==> src/rtl/uart_tx_buffered_if.sv <==
// Byte handshake into the UART transmitter.
//   tx_data  : byte to transmit
//   tx_valid : tx_data is valid this cycle
//   tx_ready : transmitter FIFO can accept a byte this cycle
// A byte transfers on a rising clock edge where tx_valid && tx_ready.
interface uart_tx_buffered_if;
    logic [7:0] tx_data;
    logic       tx_valid;
    logic       tx_ready;

    modport master (output tx_data, output tx_valid, input tx_ready);
    modport slave  (input tx_data, input tx_valid, output tx_ready);
endinterface

==> src/rtl/uart_tx_buffered.sv <==
// Buffered 8N1 UART transmitter.
// Bytes arrive over a valid/ready handshake into a small FIFO and are
// serialised LSB-first onto uart_txd (1 start, 8 data, 1 stop, no parity).
// Ports:
//   sys_clk    : system clock, rising edge
//   sys_rst_n  : asynchronous reset, active-low
//   tx_if      : byte handshake (tx_data, tx_valid in; tx_ready out)
//   uart_txd   : serial line, idle high, driven from a flop
//   tx_busy    : a frame is in progress or the FIFO is non-empty
//   fifo_count : current FIFO occupancy
module uart_tx_buffered #(
    parameter int CLK_FREQ   = 50_000_000,
    parameter int UART_BPS   = 115200,
    parameter int FIFO_DEPTH = 4
) (
    input  logic                        sys_clk,
    input  logic                        sys_rst_n,
    uart_tx_buffered_if.slave           tx_if,
    output logic                        uart_txd,
    output logic                        tx_busy,
    output logic [$clog2(FIFO_DEPTH):0] fifo_count
);
    localparam int BPS_CNT = CLK_FREQ / UART_BPS;
    localparam int BW      = (BPS_CNT > 1) ? $clog2(BPS_CNT) : 1;
    localparam int PW      = $clog2(FIFO_DEPTH);
    localparam int CW      = PW + 1;

    localparam logic [BW-1:0] BAUD_LAST = BW'(BPS_CNT - 1);
    localparam logic [CW-1:0] DEPTH_C   = CW'(FIFO_DEPTH);

    typedef enum logic [1:0] {IDLE, START, DATA, STOP} state_t;

    state_t        state;
    logic [BW-1:0] baud_cnt;
    logic [2:0]    bit_idx;
    logic [7:0]    shift;
    logic [7:0]    mem [FIFO_DEPTH];
    logic [PW-1:0] wr_ptr;
    logic [PW-1:0] rd_ptr;
    logic          push;
    logic          pop;
    logic          baud_end;
    logic          fifo_empty;

    assign tx_if.tx_ready = (fifo_count < DEPTH_C);
    assign fifo_empty     = (fifo_count == '0);
    assign baud_end       = (baud_cnt == BAUD_LAST);
    assign push           = tx_if.tx_valid && tx_if.tx_ready;
    assign tx_busy        = (state != IDLE) || !fifo_empty;

    // The FSM consumes a byte either straight from IDLE or at the last
    // cycle of STOP, which chains frames without an idle gap.
    always_comb begin
        pop = 1'b0;
        if (!fifo_empty) begin
            pop = (state == IDLE) || ((state == STOP) && baud_end);
        end
    end

    // Storage needs no reset: the pointers define which entries are live.
    always_ff @(posedge sys_clk) begin
        if (push) begin
            mem[wr_ptr] <= tx_if.tx_data;
        end
    end

    always_ff @(posedge sys_clk or negedge sys_rst_n) begin
        if (!sys_rst_n) begin
            wr_ptr     <= '0;
            rd_ptr     <= '0;
            fifo_count <= '0;
        end else begin
            if (push) begin
                wr_ptr <= wr_ptr + 1'b1;
            end
            if (pop) begin
                rd_ptr <= rd_ptr + 1'b1;
            end
            case ({push, pop})
                2'b10:   fifo_count <= fifo_count + 1'b1;
                2'b01:   fifo_count <= fifo_count - 1'b1;
                default: fifo_count <= fifo_count;
            endcase
        end
    end

    // uart_txd is registered from the current state, so the line lags the
    // state by one cycle; every symbol is still exactly BPS_CNT cycles wide.
    always_ff @(posedge sys_clk or negedge sys_rst_n) begin
        if (!sys_rst_n) begin
            state    <= IDLE;
            baud_cnt <= '0;
            bit_idx  <= '0;
            shift    <= '0;
            uart_txd <= 1'b1;
        end else begin
            baud_cnt <= ((state == IDLE) || baud_end) ? '0 : baud_cnt + 1'b1;
            case (state)
                IDLE: begin
                    uart_txd <= 1'b1;
                    if (pop) begin
                        shift <= mem[rd_ptr];
                        state <= START;
                    end
                end
                START: begin
                    uart_txd <= 1'b0;
                    if (baud_end) begin
                        bit_idx <= '0;
                        state   <= DATA;
                    end
                end
                DATA: begin
                    uart_txd <= shift[bit_idx];
                    if (baud_end) begin
                        if (bit_idx == 3'd7) begin
                            state <= STOP;
                        end else begin
                            bit_idx <= bit_idx + 1'b1;
                        end
                    end
                end
                STOP: begin
                    uart_txd <= 1'b1;
                    if (baud_end) begin
                        if (pop) begin
                            shift <= mem[rd_ptr];
                            state <= START;
                        end else begin
                            state <= IDLE;
                        end
                    end
                end
                default: state <= IDLE;
            endcase
        end
    end
endmodule

==> src/flat_wrapper.sv <==
// flat-port wrapper written by rule: the top's interface ports become plain ports
module uart_tx_buffered_flat 
#(
    parameter int CLK_FREQ   = 50_000_000,
    parameter int UART_BPS   = 115200,
    parameter int FIFO_DEPTH = 4
)
  (sys_clk, sys_rst_n, uart_txd, tx_busy, fifo_count, tx_if_tx_data, tx_if_tx_valid, tx_if_tx_ready);
  uart_tx_buffered_if tx_if_i ();
  input  logic sys_clk;
  input  logic sys_rst_n;
  output logic uart_txd;
  output logic tx_busy;
  output logic [$clog2(FIFO_DEPTH):0] fifo_count;
  input wire logic [$bits(tx_if_i.tx_data)-1:0] tx_if_tx_data;
  input wire logic [$bits(tx_if_i.tx_valid)-1:0] tx_if_tx_valid;
  output wire logic [$bits(tx_if_i.tx_ready)-1:0] tx_if_tx_ready;
  assign tx_if_i.tx_data = tx_if_tx_data;
  assign tx_if_i.tx_valid = tx_if_tx_valid;
  assign tx_if_tx_ready = tx_if_i.tx_ready;
  uart_tx_buffered #(.CLK_FREQ(CLK_FREQ), .UART_BPS(UART_BPS), .FIFO_DEPTH(FIFO_DEPTH)) u_core (.sys_clk(sys_clk), .sys_rst_n(sys_rst_n), .tx_if(tx_if_i), .uart_txd(uart_txd), .tx_busy(tx_busy), .fifo_count(fifo_count));
endmodule
==> config.mk <==
export PLATFORM = asap7
export DESIGN_NAME = uart_tx_buffered_flat
export DESIGN_NICKNAME = d
export VERILOG_FILES = /design/src/rtl/uart_tx_buffered_if.sv /design/src/rtl/uart_tx_buffered.sv /design/src/flat_wrapper.sv
export SDC_FILE = /design/constraint.sdc
export NUM_CORES = 1
export LEC_CHECK = 0
export ABC_AREA = 0
export BUFFER_PORTS_ARGS = -buffer_cell BUFx4_ASAP7_75t_R
export CORE_MARGIN = 1
export CORE_UTILIZATION = 50
export CORNER = BC
export DETAILED_ROUTE_END_ITERATION = 12
export PLACE_DENSITY = 0.69
export SLEW_MARGIN = 10
export SYNTH_ARGS = -nofsm -noshare
export SYNTH_HDL_FRONTEND = slang
export SYNTH_SLANG_ARGS = --single-unit
==> constraint.sdc <==
# times in ps, capacitances in fF
create_clock -name sys_clk -period 668 [get_ports sys_clk]
set_clock_uncertainty 20 [all_clocks]
set_input_delay 33.4 -clock sys_clk [delete_from_list [all_inputs] [get_ports sys_clk]]
set_output_delay 33.4 -clock sys_clk [all_outputs]
set_load 2 [all_outputs]
======== Yosys cells after proc, flatten, opt, wreduce, memory -nomap -nowiden ========
Memories as Yosys holds them, arrays and structs flattened.
Index checks and enable logic that the tools add are counted.
word-level totals
  flip-flop bits (word level) ............. 30
  RAM bits ................................ 32
  bits of input ports ..................... 11
  output and inout bits ................... 6
  logic and storage cells ................. 68
  memories ................................ 1
operators by class
  add/subtract/negate cells ............... 6
  magnitude comparators ................... 2
  eq/ne operators ......................... 13
  muxes and demuxes ....................... 22
  reductions and logical operators ........ 16
memory list
  name        depth  width  rd ports  clocked after Yosys merged registers in  write ports  line                    RTL
  u_core.mem  4      8      1         0                                        1            uart_tx_buffered.sv:37  logic [7:0] mem [FIFO_DEPTH];
operators by type and width
  operator                                                                      number
  8-bit 2-to-1 mux                                                              2
  8-bit one-hot mux with 2 select lines                                         1
  3-bit one-hot mux with 2 select lines                                         2
  2-bit 2-to-1 mux                                                              5
  2-bit by 1-bit inequality test with 1-bit output, second input constant       5
  9-bit by 1-bit adder with 9-bit output, second input constant                 1
  9-bit == test, second input constant                                          1
  3-bit 2-to-1 mux                                                              3
  9-bit 2-to-1 mux                                                              1
  2-bit one-hot mux with 4 select lines                                         1
  2-bit nonzero test                                                            4
  3-bit by 1-bit adder with 3-bit output, second input constant                 2
  2-bit == test, second input constant                                          3
  1-bit 2-to-1 mux                                                              5
  5-bit AND reduction                                                           1
  2-bit by 1-bit adder with 2-bit output, second input constant                 2
  2-bit by 1-bit == test with 1-bit output, second input constant               2
  3-bit by 4-bit less-than comparator with 1-bit output, second input constant  1
  4-bit AND reduction                                                           1
  1-bit binary-select mux with 3-bit select                                     1
  3-bit == test, second input constant                                          1
  3-bit logical NOT                                                             1
  1-bit logical OR                                                              3
  3-bit less-than comparator, second input constant                             1
  8 further kinds                                                               9

======== Depth between registers and ports, before layout ========
Gate-level depths: netlist (run 1).
  word-level depth ........................ 7
  mapped depth ............................ 7
  gate-level depth less buffers ........... 5

======== Worst setup path before layout (run 1) ========
Ideal clock, no wire load.
  path type ............................... register to register
  from .................................... register u_core.baud_cnt[0]
  to ...................................... register u_core.bit_idx[1]
  setup time .............................. 4.8 ps
  arrival time ............................ 196.3 ps
  data required time ...................... 643.2 ps
  path slack .............................. 446.8 ps
  cell stages (with the launch flop) ...... 7
  buffers on the path ..................... 1
  clock period less this slack ............ 221.2 ps
  cells stage by stage .................... DFFASRHQNx1 OR4x1 OR4x1 BUFx6f OR4x1 OR3x1 AND3x2
between the ends
  longest elaborated chain between the ends .. 3
  elaborated cells on any way between the ends .. 4
  classes of those cells .................. eq/ne (3); reduce/logical (1)
ends and longest elaborated chain
  element                                                            line                     RTL
  start, declared                                                    uart_tx_buffered.sv:34   logic [BW-1:0] baud_cnt;
  start signal, assigned                                             uart_tx_buffered.sv:97   baud_cnt <= ((state == IDLE) || baud_end) ? '0 : baud_cnt + 1'b1;
  9-bit == test *                                                    uart_tx_buffered.sv:47   assign baud_end = (baud_cnt == BAUD_LAST);
  2-bit by 1-bit inequality test with 1-bit output (no source line)  n/a
  4-bit AND reduction (no source line) *                             n/a
  end signal, assigned                                               uart_tx_buffered.sv:119  bit_idx <= bit_idx + 1'b1;
  end, declared                                                      uart_tx_buffered.sv:35   logic [2:0] bit_idx;
Mark *: on every way between the ends. The rest lies on a longest branch, timed or not.
A chain may end at the register's enable or synchronous reset.

======== Worst setup path in the final report (run 1) ========
  from .................................... register u_core.state[0]
  to ...................................... register u_core.rd_ptr[0]
between the ends
  longest elaborated chain between the ends .. 4
  elaborated cells on any way between the ends .. 5
  classes of those cells .................. eq/ne (1); mux (1); reduce/logical (3)
ends and longest elaborated chain
  element                 line                     RTL
  start, declared         uart_tx_buffered.sv:33   state_t state;
  start signal, assigned  uart_tx_buffered.sv:91   state <= IDLE;
  start signal, assigned  uart_tx_buffered.sv:103  state <= START;
  start signal, assigned  uart_tx_buffered.sv:110  state <= DATA;
  2-bit == test           uart_tx_buffered.sv:56   pop = (state == IDLE) || ((state == STOP) && baud_end);
  1-bit logical AND       uart_tx_buffered.sv:56
  1-bit logical OR *      uart_tx_buffered.sv:56
  1-bit 2-to-1 mux *      uart_tx_buffered.sv:55   if (!fifo_empty) begin
  end signal, assigned    uart_tx_buffered.sv:77   rd_ptr <= rd_ptr + 1'b1;
  end, declared           uart_tx_buffered.sv:39   logic [PW-1:0] rd_ptr;
Marked as above.

==> impl_metrics.toml, run 1 <==
[status]
run_status = "finished, final reports clean"

[worst_setup_path]
r2r_setup_slack_ps = 417
cpPeakStageDelay_ps = 77
bufs_and_invs_on_worst_path = 0
worst-endpoint-arrival_ps = 264
critical_path_peak_fanout = 21
critical_path.startpoint = "u_core.state[0]"
critical-path-slowest-cell = "DFFASRHQNx1_ASAP7_75t_R"
worst_setup_end_kind = "flip-flop"
regToRegStartpoint = "u_core.state[0]"
worst-setup-path-type = "flip-flop to flip-flop"
cp_common_cell = "XOR2x2_ASAP7_75t_R"
start_kind = "flip-flop"
crit_path_cell_trace = "XOR2x2, AO221x1, OR2x2, XOR2x2"
cp_top_family = "flip-flops"
worstPathRequired_ps = 681

[logic_synthesis]
synth.ff_latch_count = 62
post_synthesis_sequential_area_ratio = 0.466
synth.distinct_cells = 28
netlist_area_sq_um = 44.4
postSynthCellCount = 329
post-synth-top-area-fraction = 0.256
yosys-top-cells-area = "DFFASRHQNx1_ASAP7_75t_R, DFFHQNx1_ASAP7_75t_R, AO21x1_ASAP7_75t_R"
yosysWarnings = 1
post_synth.cell_area_avg_sq_um = 0.135
synth.largest_area_cell = "DFFASRHQNx1_ASAP7_75t_R"

[layout]
final_util = 0.594
final_nets = 396
synthToLayoutAreaGrowth_pct = 14.7
stdcell_count = 458
antennaDiodeCount = 0
drive_gt1_frac = 0.272

[clock_tree]
cts_tree = "done"
ctsLongestPathBuffers = 2
worst_setup_hold_path_clk_slew_ps = 24
post_cts.resized_instances = 0
cts_root_buf = "BUFx2_ASAP7_75t_R"
postCtsSetupBuffers = 0
cts-htree-levels = 3
cts_num_sinks = 62
cts_made_buffers = 9
clock_latency_on_the_worst_skew_pair_ps = 45
holdBufCountCts = 18

[timing]
worst-slew-pin-transition_ps = 207
timing.final.max_slew_violations = 0
achievable-frequency_ghz = 3.98
totalNegativeSetupSlack_ps = 0
timing.final.crit_share = 0.376
report.final.hold_viol_count = 0
rsz_0062_raised_after_global_routing = "false"
fin_crit_ps = 251
max_slew_margin = 0.354
finalSetupViolCount = 0

[global_route]
gr-usage-all-layers = 0.0683
first_global_vias = 2619
grt_overflow_total = 0
grt_first_pass_wirelength_um = 1180
grt_start_max_net_pins = 35

[route]
antenna_violating_nets_post_route = 0
detailedRoute.firstPassIterationCount = 4
via_per_inst = 6.14
route.m4.wl_um = 37
wl_m2_um = 306
routed_wire_length_per_instance_um = 1.49
routed_wl_um = 684
drc = 0
dr_total_vias = 2810
drt_iter0_markers = 51
m3_routed_wl_um = 321

[placement]
numPortBuffers = 16
dp.final_hpwl_um = 467
gp_congestion = 0.526
dpl.cell_count = 424

[floorplan]
num_io_pins = 17
start_util = 0.518
core_sq_um = 85.8
die_area_sq_um = 130
placementRows = 34
die-width_um = 11.4
floorplan.die.height_um = 11.4

[power_and_ir_drop]
ir_drop_uv = 1940
cellLeakagePower_nw = 28.9
p_per_area_nw_per_um2 = 9090

[worst_hold_path]
hp-class = "input pin to flip-flop"
hold_path_startpoint = "tx_if_tx_valid"

[job]
cap_viol_max_count = 0
==> cells in the mapped netlist <==
library cell and count:
INVx1_ASAP7_75t_R 36, AND4x1_ASAP7_75t_R 2, NAND3x1_ASAP7_75t_R 1, TIEHIx1_ASAP7_75t_R 1
AND3x1_ASAP7_75t_R 12, OA211x2_ASAP7_75t_R 13, OAI21x1_ASAP7_75t_R 4, AND2x2_ASAP7_75t_R 6
OR3x1_ASAP7_75t_R 10, DFFASRHQNx1_ASAP7_75t_R 30, BUFx6f_ASAP7_75t_R 1, AO221x1_ASAP7_75t_R 1
NOR2x1_ASAP7_75t_R 34, AO21x1_ASAP7_75t_R 44, NAND2x1_ASAP7_75t_R 40, OA21x2_ASAP7_75t_R 19
OA22x2_ASAP7_75t_R 1, AOI21x1_ASAP7_75t_R 2, OR5x1_ASAP7_75t_R 1, BUFx3_ASAP7_75t_R 2
AND3x2_ASAP7_75t_R 1, DFFHQNx1_ASAP7_75t_R 32, OR2x2_ASAP7_75t_R 4, OA31x2_ASAP7_75t_R 1
OR4x1_ASAP7_75t_R 5, XOR2x2_ASAP7_75t_R 4, XNOR2x2_ASAP7_75t_R 7, BUFx2_ASAP7_75t_R 15
==> path summary, 6_finish.rpt <==
kind / end / depth (start not counted)
hold reg to reg: u_core.mem[3][1] / 2
max in group asynchronous: u_core.uart_txd / 3
hold / removal: u_core.wr_ptr[1] / 4
setup reg to reg: u_core.rd_ptr[0] / 4
min in group asynchronous: u_core.baud_cnt[4] / 3
setup / recovery: u_core.rd_ptr[0] / 4
==> area by class of cell <==
type                            count  area (sq um)
Sequential cell                    62          20.7
Inverter                           36          1.57
Tap cell                           68          1.98
Clock buffer                       14          1.62
Fill cell                         455          34.8
Tie cell                           30          1.31
Clock inverter                      2         0.146
Timing Repair Buffer               34          2.95
Multi-Input combinational cell    212          20.6
==> worst register-to-register path, stage delays in order, from the launching register on <==
cell and delay, ps:
DFFASRHQNx1_ASAP7_75t_R 77, XOR2x2_ASAP7_75t_R 40, AO221x1_ASAP7_75t_R 19, OR2x2_ASAP7_75t_R 42, XOR2x2_ASAP7_75t_R 41
==> cells in the final DEF, fill, tap and decap left out, drive strengths merged, types with 2 or more instances in the layout <==
master and n:
BUF 48, XNOR2 7, OR4 5, DFFHQN 32, XOR2 4, AND3 13, TIEHI 30, AOI21 2
OA211 13, NAND2 40, AO21 44, NOR2 34, AND2 6, OA21 19, DFFASRHQN 30, OR3 10
AND4 2, OR2 4, OAI21 4, INV 38
==> where the power goes <==
part / total (mW) / switching [mW] / internal [mW]
logic: 0.121 / 0.0448 / 0.0764
registers: 0.231 / 0.0341 / 0.197
clock network: 0.111 / 0.0526 / 0.0582
==> cell families (layout without fill, tap and decap cells) <==
kind of cell              count (synthesis)  count (layout)  share of synthesized area
AOI/OAI and AO/OA                        85              85                      0.192
xor gates and xnor gates                 11              11                     0.0398
and+or+nand+nor                         116             116                      0.234
DFF                                      62              62                      0.466
buffers and inverters                    54              86                     0.0673
other                                     1              30                   0.000986
==> sequential cells by signal, summed over array words and instances, names as in the netlist <==
name,flops
u_core.wr_ptr,2
u_core.bit_idx,3
u_core.mem,32
u_core.baud_cnt,9
u_core.uart_txd,1
u_core.rd_ptr,2
u_core.fifo_count,3
u_core.shift,8
u_core.state,2
==> routing by layer <==
metal | GRT usage | up-vias | part of all wire
M7 | 0 | - | 0
M6 | 0 | 0 | 0
M5 | 0.0255 | 0 | 0.026
M4 | 0.0234 | 21 | 0.054
M3 | 0.126 | 75 | 0.47
M2 | 0.162 | 1554 | 0.45
M1 | - | 1160 | -
==> metrics by stage <==
step	power (mW)	hold slack [ps]	setup slack, ps	area (sq um)
after floorplan	0.339	-12.4	447	45.7
after global placement	0.354	24.7	425	47.9
after detailed placement	0.355	24.4	423	47.9
after CTS	0.465	2.89	419	50.9
after global routing	0.478	2.89	412	50.9
final	0.463	4.27	417	50.9
No activity file was read; power rests on OpenSTA's default activity.
==> run 2: changes to the inputs <==
ABC_AREA = 1   (was 0)
clock period = 250 ps   (was 668 ps; I/O delays follow)
==> run 2 against run 1 <==
Non-clock buffer count is 34 higher. Worst hold slack worse by 0.74 ps. Die area is 2.6% higher. Clock power is 110% higher. Critical endpoint is now u_core.rd_ptr[1]. Final cell count is 10% higher. Combinational power grew to 3.6 times the previous value.
==> impl_metrics.toml, run 2 <==
[timing]
hold_ws_ps = 3.53
finalSetupViolCount = 0
report.final.hold_viol_count = 0
achievable-frequency_ghz = 4.16
timing.final.crit_share = 0.961
worst-slew-pin-transition_ps = 110
max_slew_margin = 0.655
rsz_0062_raised_after_global_routing = "false"
timing.final.max_slew_violations = 0
fin_crit_ps = 240
totalNegativeSetupSlack_ps = 0

[placement]
placement.cell_area_sq_um = 50.9
dpl.cell_count = 451
gp_congestion = 0.575
dp.final_hpwl_um = 515
numPortBuffers = 16

[power_and_ir_drop]
ir_drop_uv = 4290
design_power_total_mw = 1.29
cellLeakagePower_nw = 31.7
p_per_area_nw_per_um2 = 23400

[worst_setup_path]
worst-setup-path-type = "flip-flop to flip-flop"
worst_setup_end_kind = "flip-flop"
worstPathRequired_ps = 261
worst-endpoint-arrival_ps = 251
critical_path_peak_fanout = 18
regToRegStartpoint = "u_core.state[0]"
r2r_end = "u_core.rd_ptr[1]"
r2r_setup_slack_ps = 10
r2r.worst_path.cells = 9
start_kind = "flip-flop"

[logic_synthesis]
synth.largest_area_cell = "DFFASRHQNx1_ASAP7_75t_R"
post-synth-top-area-fraction = 0.248
synthSimpleGateAreaFrac = 0.249
yosys-top-cells-area = "DFFASRHQNx1_ASAP7_75t_R, DFFHQNx1_ASAP7_75t_R, NOR2x1_ASAP7_75t_R"
synth-xor-area-share = 0.0258
synth_comb_area_leader = "simple AND/OR/NAND/NOR gates"
yosysWarnings = 1
post_synth_most_frequent_cells = "NOR2x1_ASAP7_75t_R, AO21x1_ASAP7_75t_R, NAND2x1_ASAP7_75t_R, DFFHQNx1_ASAP7_75t_R"
synth.distinct_cells = 31
synth_compound_area_frac = 0.215
synth.ff_latch_count = 62
post_synth.cell_area_avg_sq_um = 0.136
postSynthCellCount = 336
synth.most_common_cell = "NOR2x1_ASAP7_75t_R"
netlist_area_sq_um = 45.8
ys_async_sr_fraction = 0.484
yosys_most_used_dff = "DFFHQNx1_ASAP7_75t_R"
synth-adder-area-share = 0
post_synthesis_sequential_area_ratio = 0.452

[worst_hold_path]
hold_path_startpoint = "tx_if_tx_data[3]"
hp-class = "input pin to flip-flop"
instance_count_along_the_most_critical_hold_path = 5
hold_end = "u_core.mem[1][3]"

[layout]
final.fill_count = 482
synthToLayoutAreaGrowth_pct = 20.1
stdcell_count = 505
antennaDiodeCount = 0
final_nets = 441
largestRegisters = "u_core.mem: 32 flops, u_core.baud_cnt: 9 flops, u_core.shift: 8 flops"
finalInstanceArea_sq_um = 55.0
max_ffs_per_register = 32
final_common_cell = "NOR2x1_ASAP7_75t_R"
drive_gt1_frac = 0.313
layout_common_cells = "NOR2x1_ASAP7_75t_R, BUFx2_ASAP7_75t_R, AO21x1_ASAP7_75t_R, NAND2x1_ASAP7_75t_R, DFFHQNx1_ASAP7_75t_R"
most_flop_heavy_register = "u_core.mem"

[floorplan]
start_util = 0.510
die-width_um = 11.6
core_sq_um = 89.8
die_area_sq_um = 134
placementRows = 35
floorplan.die.height_um = 11.6
num_io_pins = 17

[clock_tree]
worst_setup_hold_path_clk_slew_ps = 24
postCtsSetupBuffers = 0
ctsLongestPathBuffers = 2
post_cts.resized_instances = 0
cts-htree-levels = 3
cts_root_buf = "BUFx2_ASAP7_75t_R"
cts_num_sinks = 62
clock_latency_on_the_worst_skew_pair_ps = 45
cts_tree = "done"
cts_made_buffers = 9

[global_route]
first_global_vias = 3008
grt_start_max_net_pins = 31
gr-usage-all-layers = 0.0743
grt_overflow_total = 0
grt_first_pass_wirelength_um = 1310

[route]
routed_wire_length_per_instance_um = 1.47
drt_iter0_markers = 57
antenna_violating_nets_post_route = 0
dr_total_vias = 3051
drc = 0
detailedRoute.firstPassIterationCount = 3
routed_wl_um = 743
via_per_inst = 6.04

[job]
cap_viol_max_count = 0

[status]
run_status = "finished, final reports clean"
==> run 2: per-layer routing <==
layer	GRT usage	vias to the layer above	wire, um
M1	-	1245	-
M2	0.162	1668	307
M3	0.154	118	364
M4	0.0202	20	50
M5	0.0259	0	21
M6	0	0	0
M7	0	-	0
==> run 2: how the worst max path moves through the flow <==
| stage | slack, ps | cells past startpoint | start | to |
|---|---|---|---|---|
| floorplan | 31 | 10 | u_core.state[1] | u_core.fifo_count[2] |
| global placement | 21 | 9 | u_core.state[0] | u_core.rd_ptr[1] |
| detailed placement | 18 | 9 | u_core.state[0] | u_core.rd_ptr[1] |
| CTS | 15 | 9 | u_core.state[0] | u_core.rd_ptr[1] |
| global route | 5 | 9 | u_core.state[0] | u_core.rd_ptr[1] |
| finish | 10 | 9 | u_core.state[0] | u_core.rd_ptr[1] |
==> run 2: timing repair <==
action,4_1_cts,5_1_grt
setup endpoints to repair,0,0
endpoints found under the hold margin,66,0
hold buffers,38,0
==> run 2: kinds of logic after synthesis <==
| logic type | after synthesis |
|---|---|
| compound gates | 98 |
| other cells | 1 |
| xor+xnor | 7 |
| flops | 62 |
| simple gates | 121 |
| buf+inv | 47 |
==> run 2: power breakdown <==
part	total, mW	switching (mW)	leakage [nW]	internal [mW]
registers	0.626	0.0950	8.08	0.531
logic	0.434	0.173	22.8	0.261
clock network	0.230	0.138	0.875	0.0920
==> run 2: final cells by class <==
class	count	area [sq um]	area share
clock buffer	13	1.11	0.0201
clock inverter	3	0.219	0.00397
inverter	33	1.50	0.0273
multi-input combinational	226	22.5	0.408
sequential	62	20.7	0.376
tap	70	2.04	0.0371
tie	30	1.31	0.0238
timing repair buffer	68	5.69	0.103
==> run 2: worst max-delay path, stage by stage, from the launching register on <==
cell,delay (ps)
DFFASRHQNx1_ASAP7_75t_R,60
INVx2_ASAP7_75t_R,19
NAND2x2_ASAP7_75t_R,13
NAND2x2_ASAP7_75t_R,16
NOR2x2_ASAP7_75t_R,12
INVx2_ASAP7_75t_R,7
AOI21x1_ASAP7_75t_R,17
BUFx6f_ASAP7_75t_R,26
NAND2x2_ASAP7_75t_R,13
XOR2x1_ASAP7_75t_R,17
==> run 2: stage by stage <==
step,utilization,setup WS (ps)
after global routing,0.613,4.99
after floorplan,-,30.8
after global placement,0.567,20.6
after CTS,0.613,14.6
after detailed placement,0.567,18.4
final,0.613,9.77
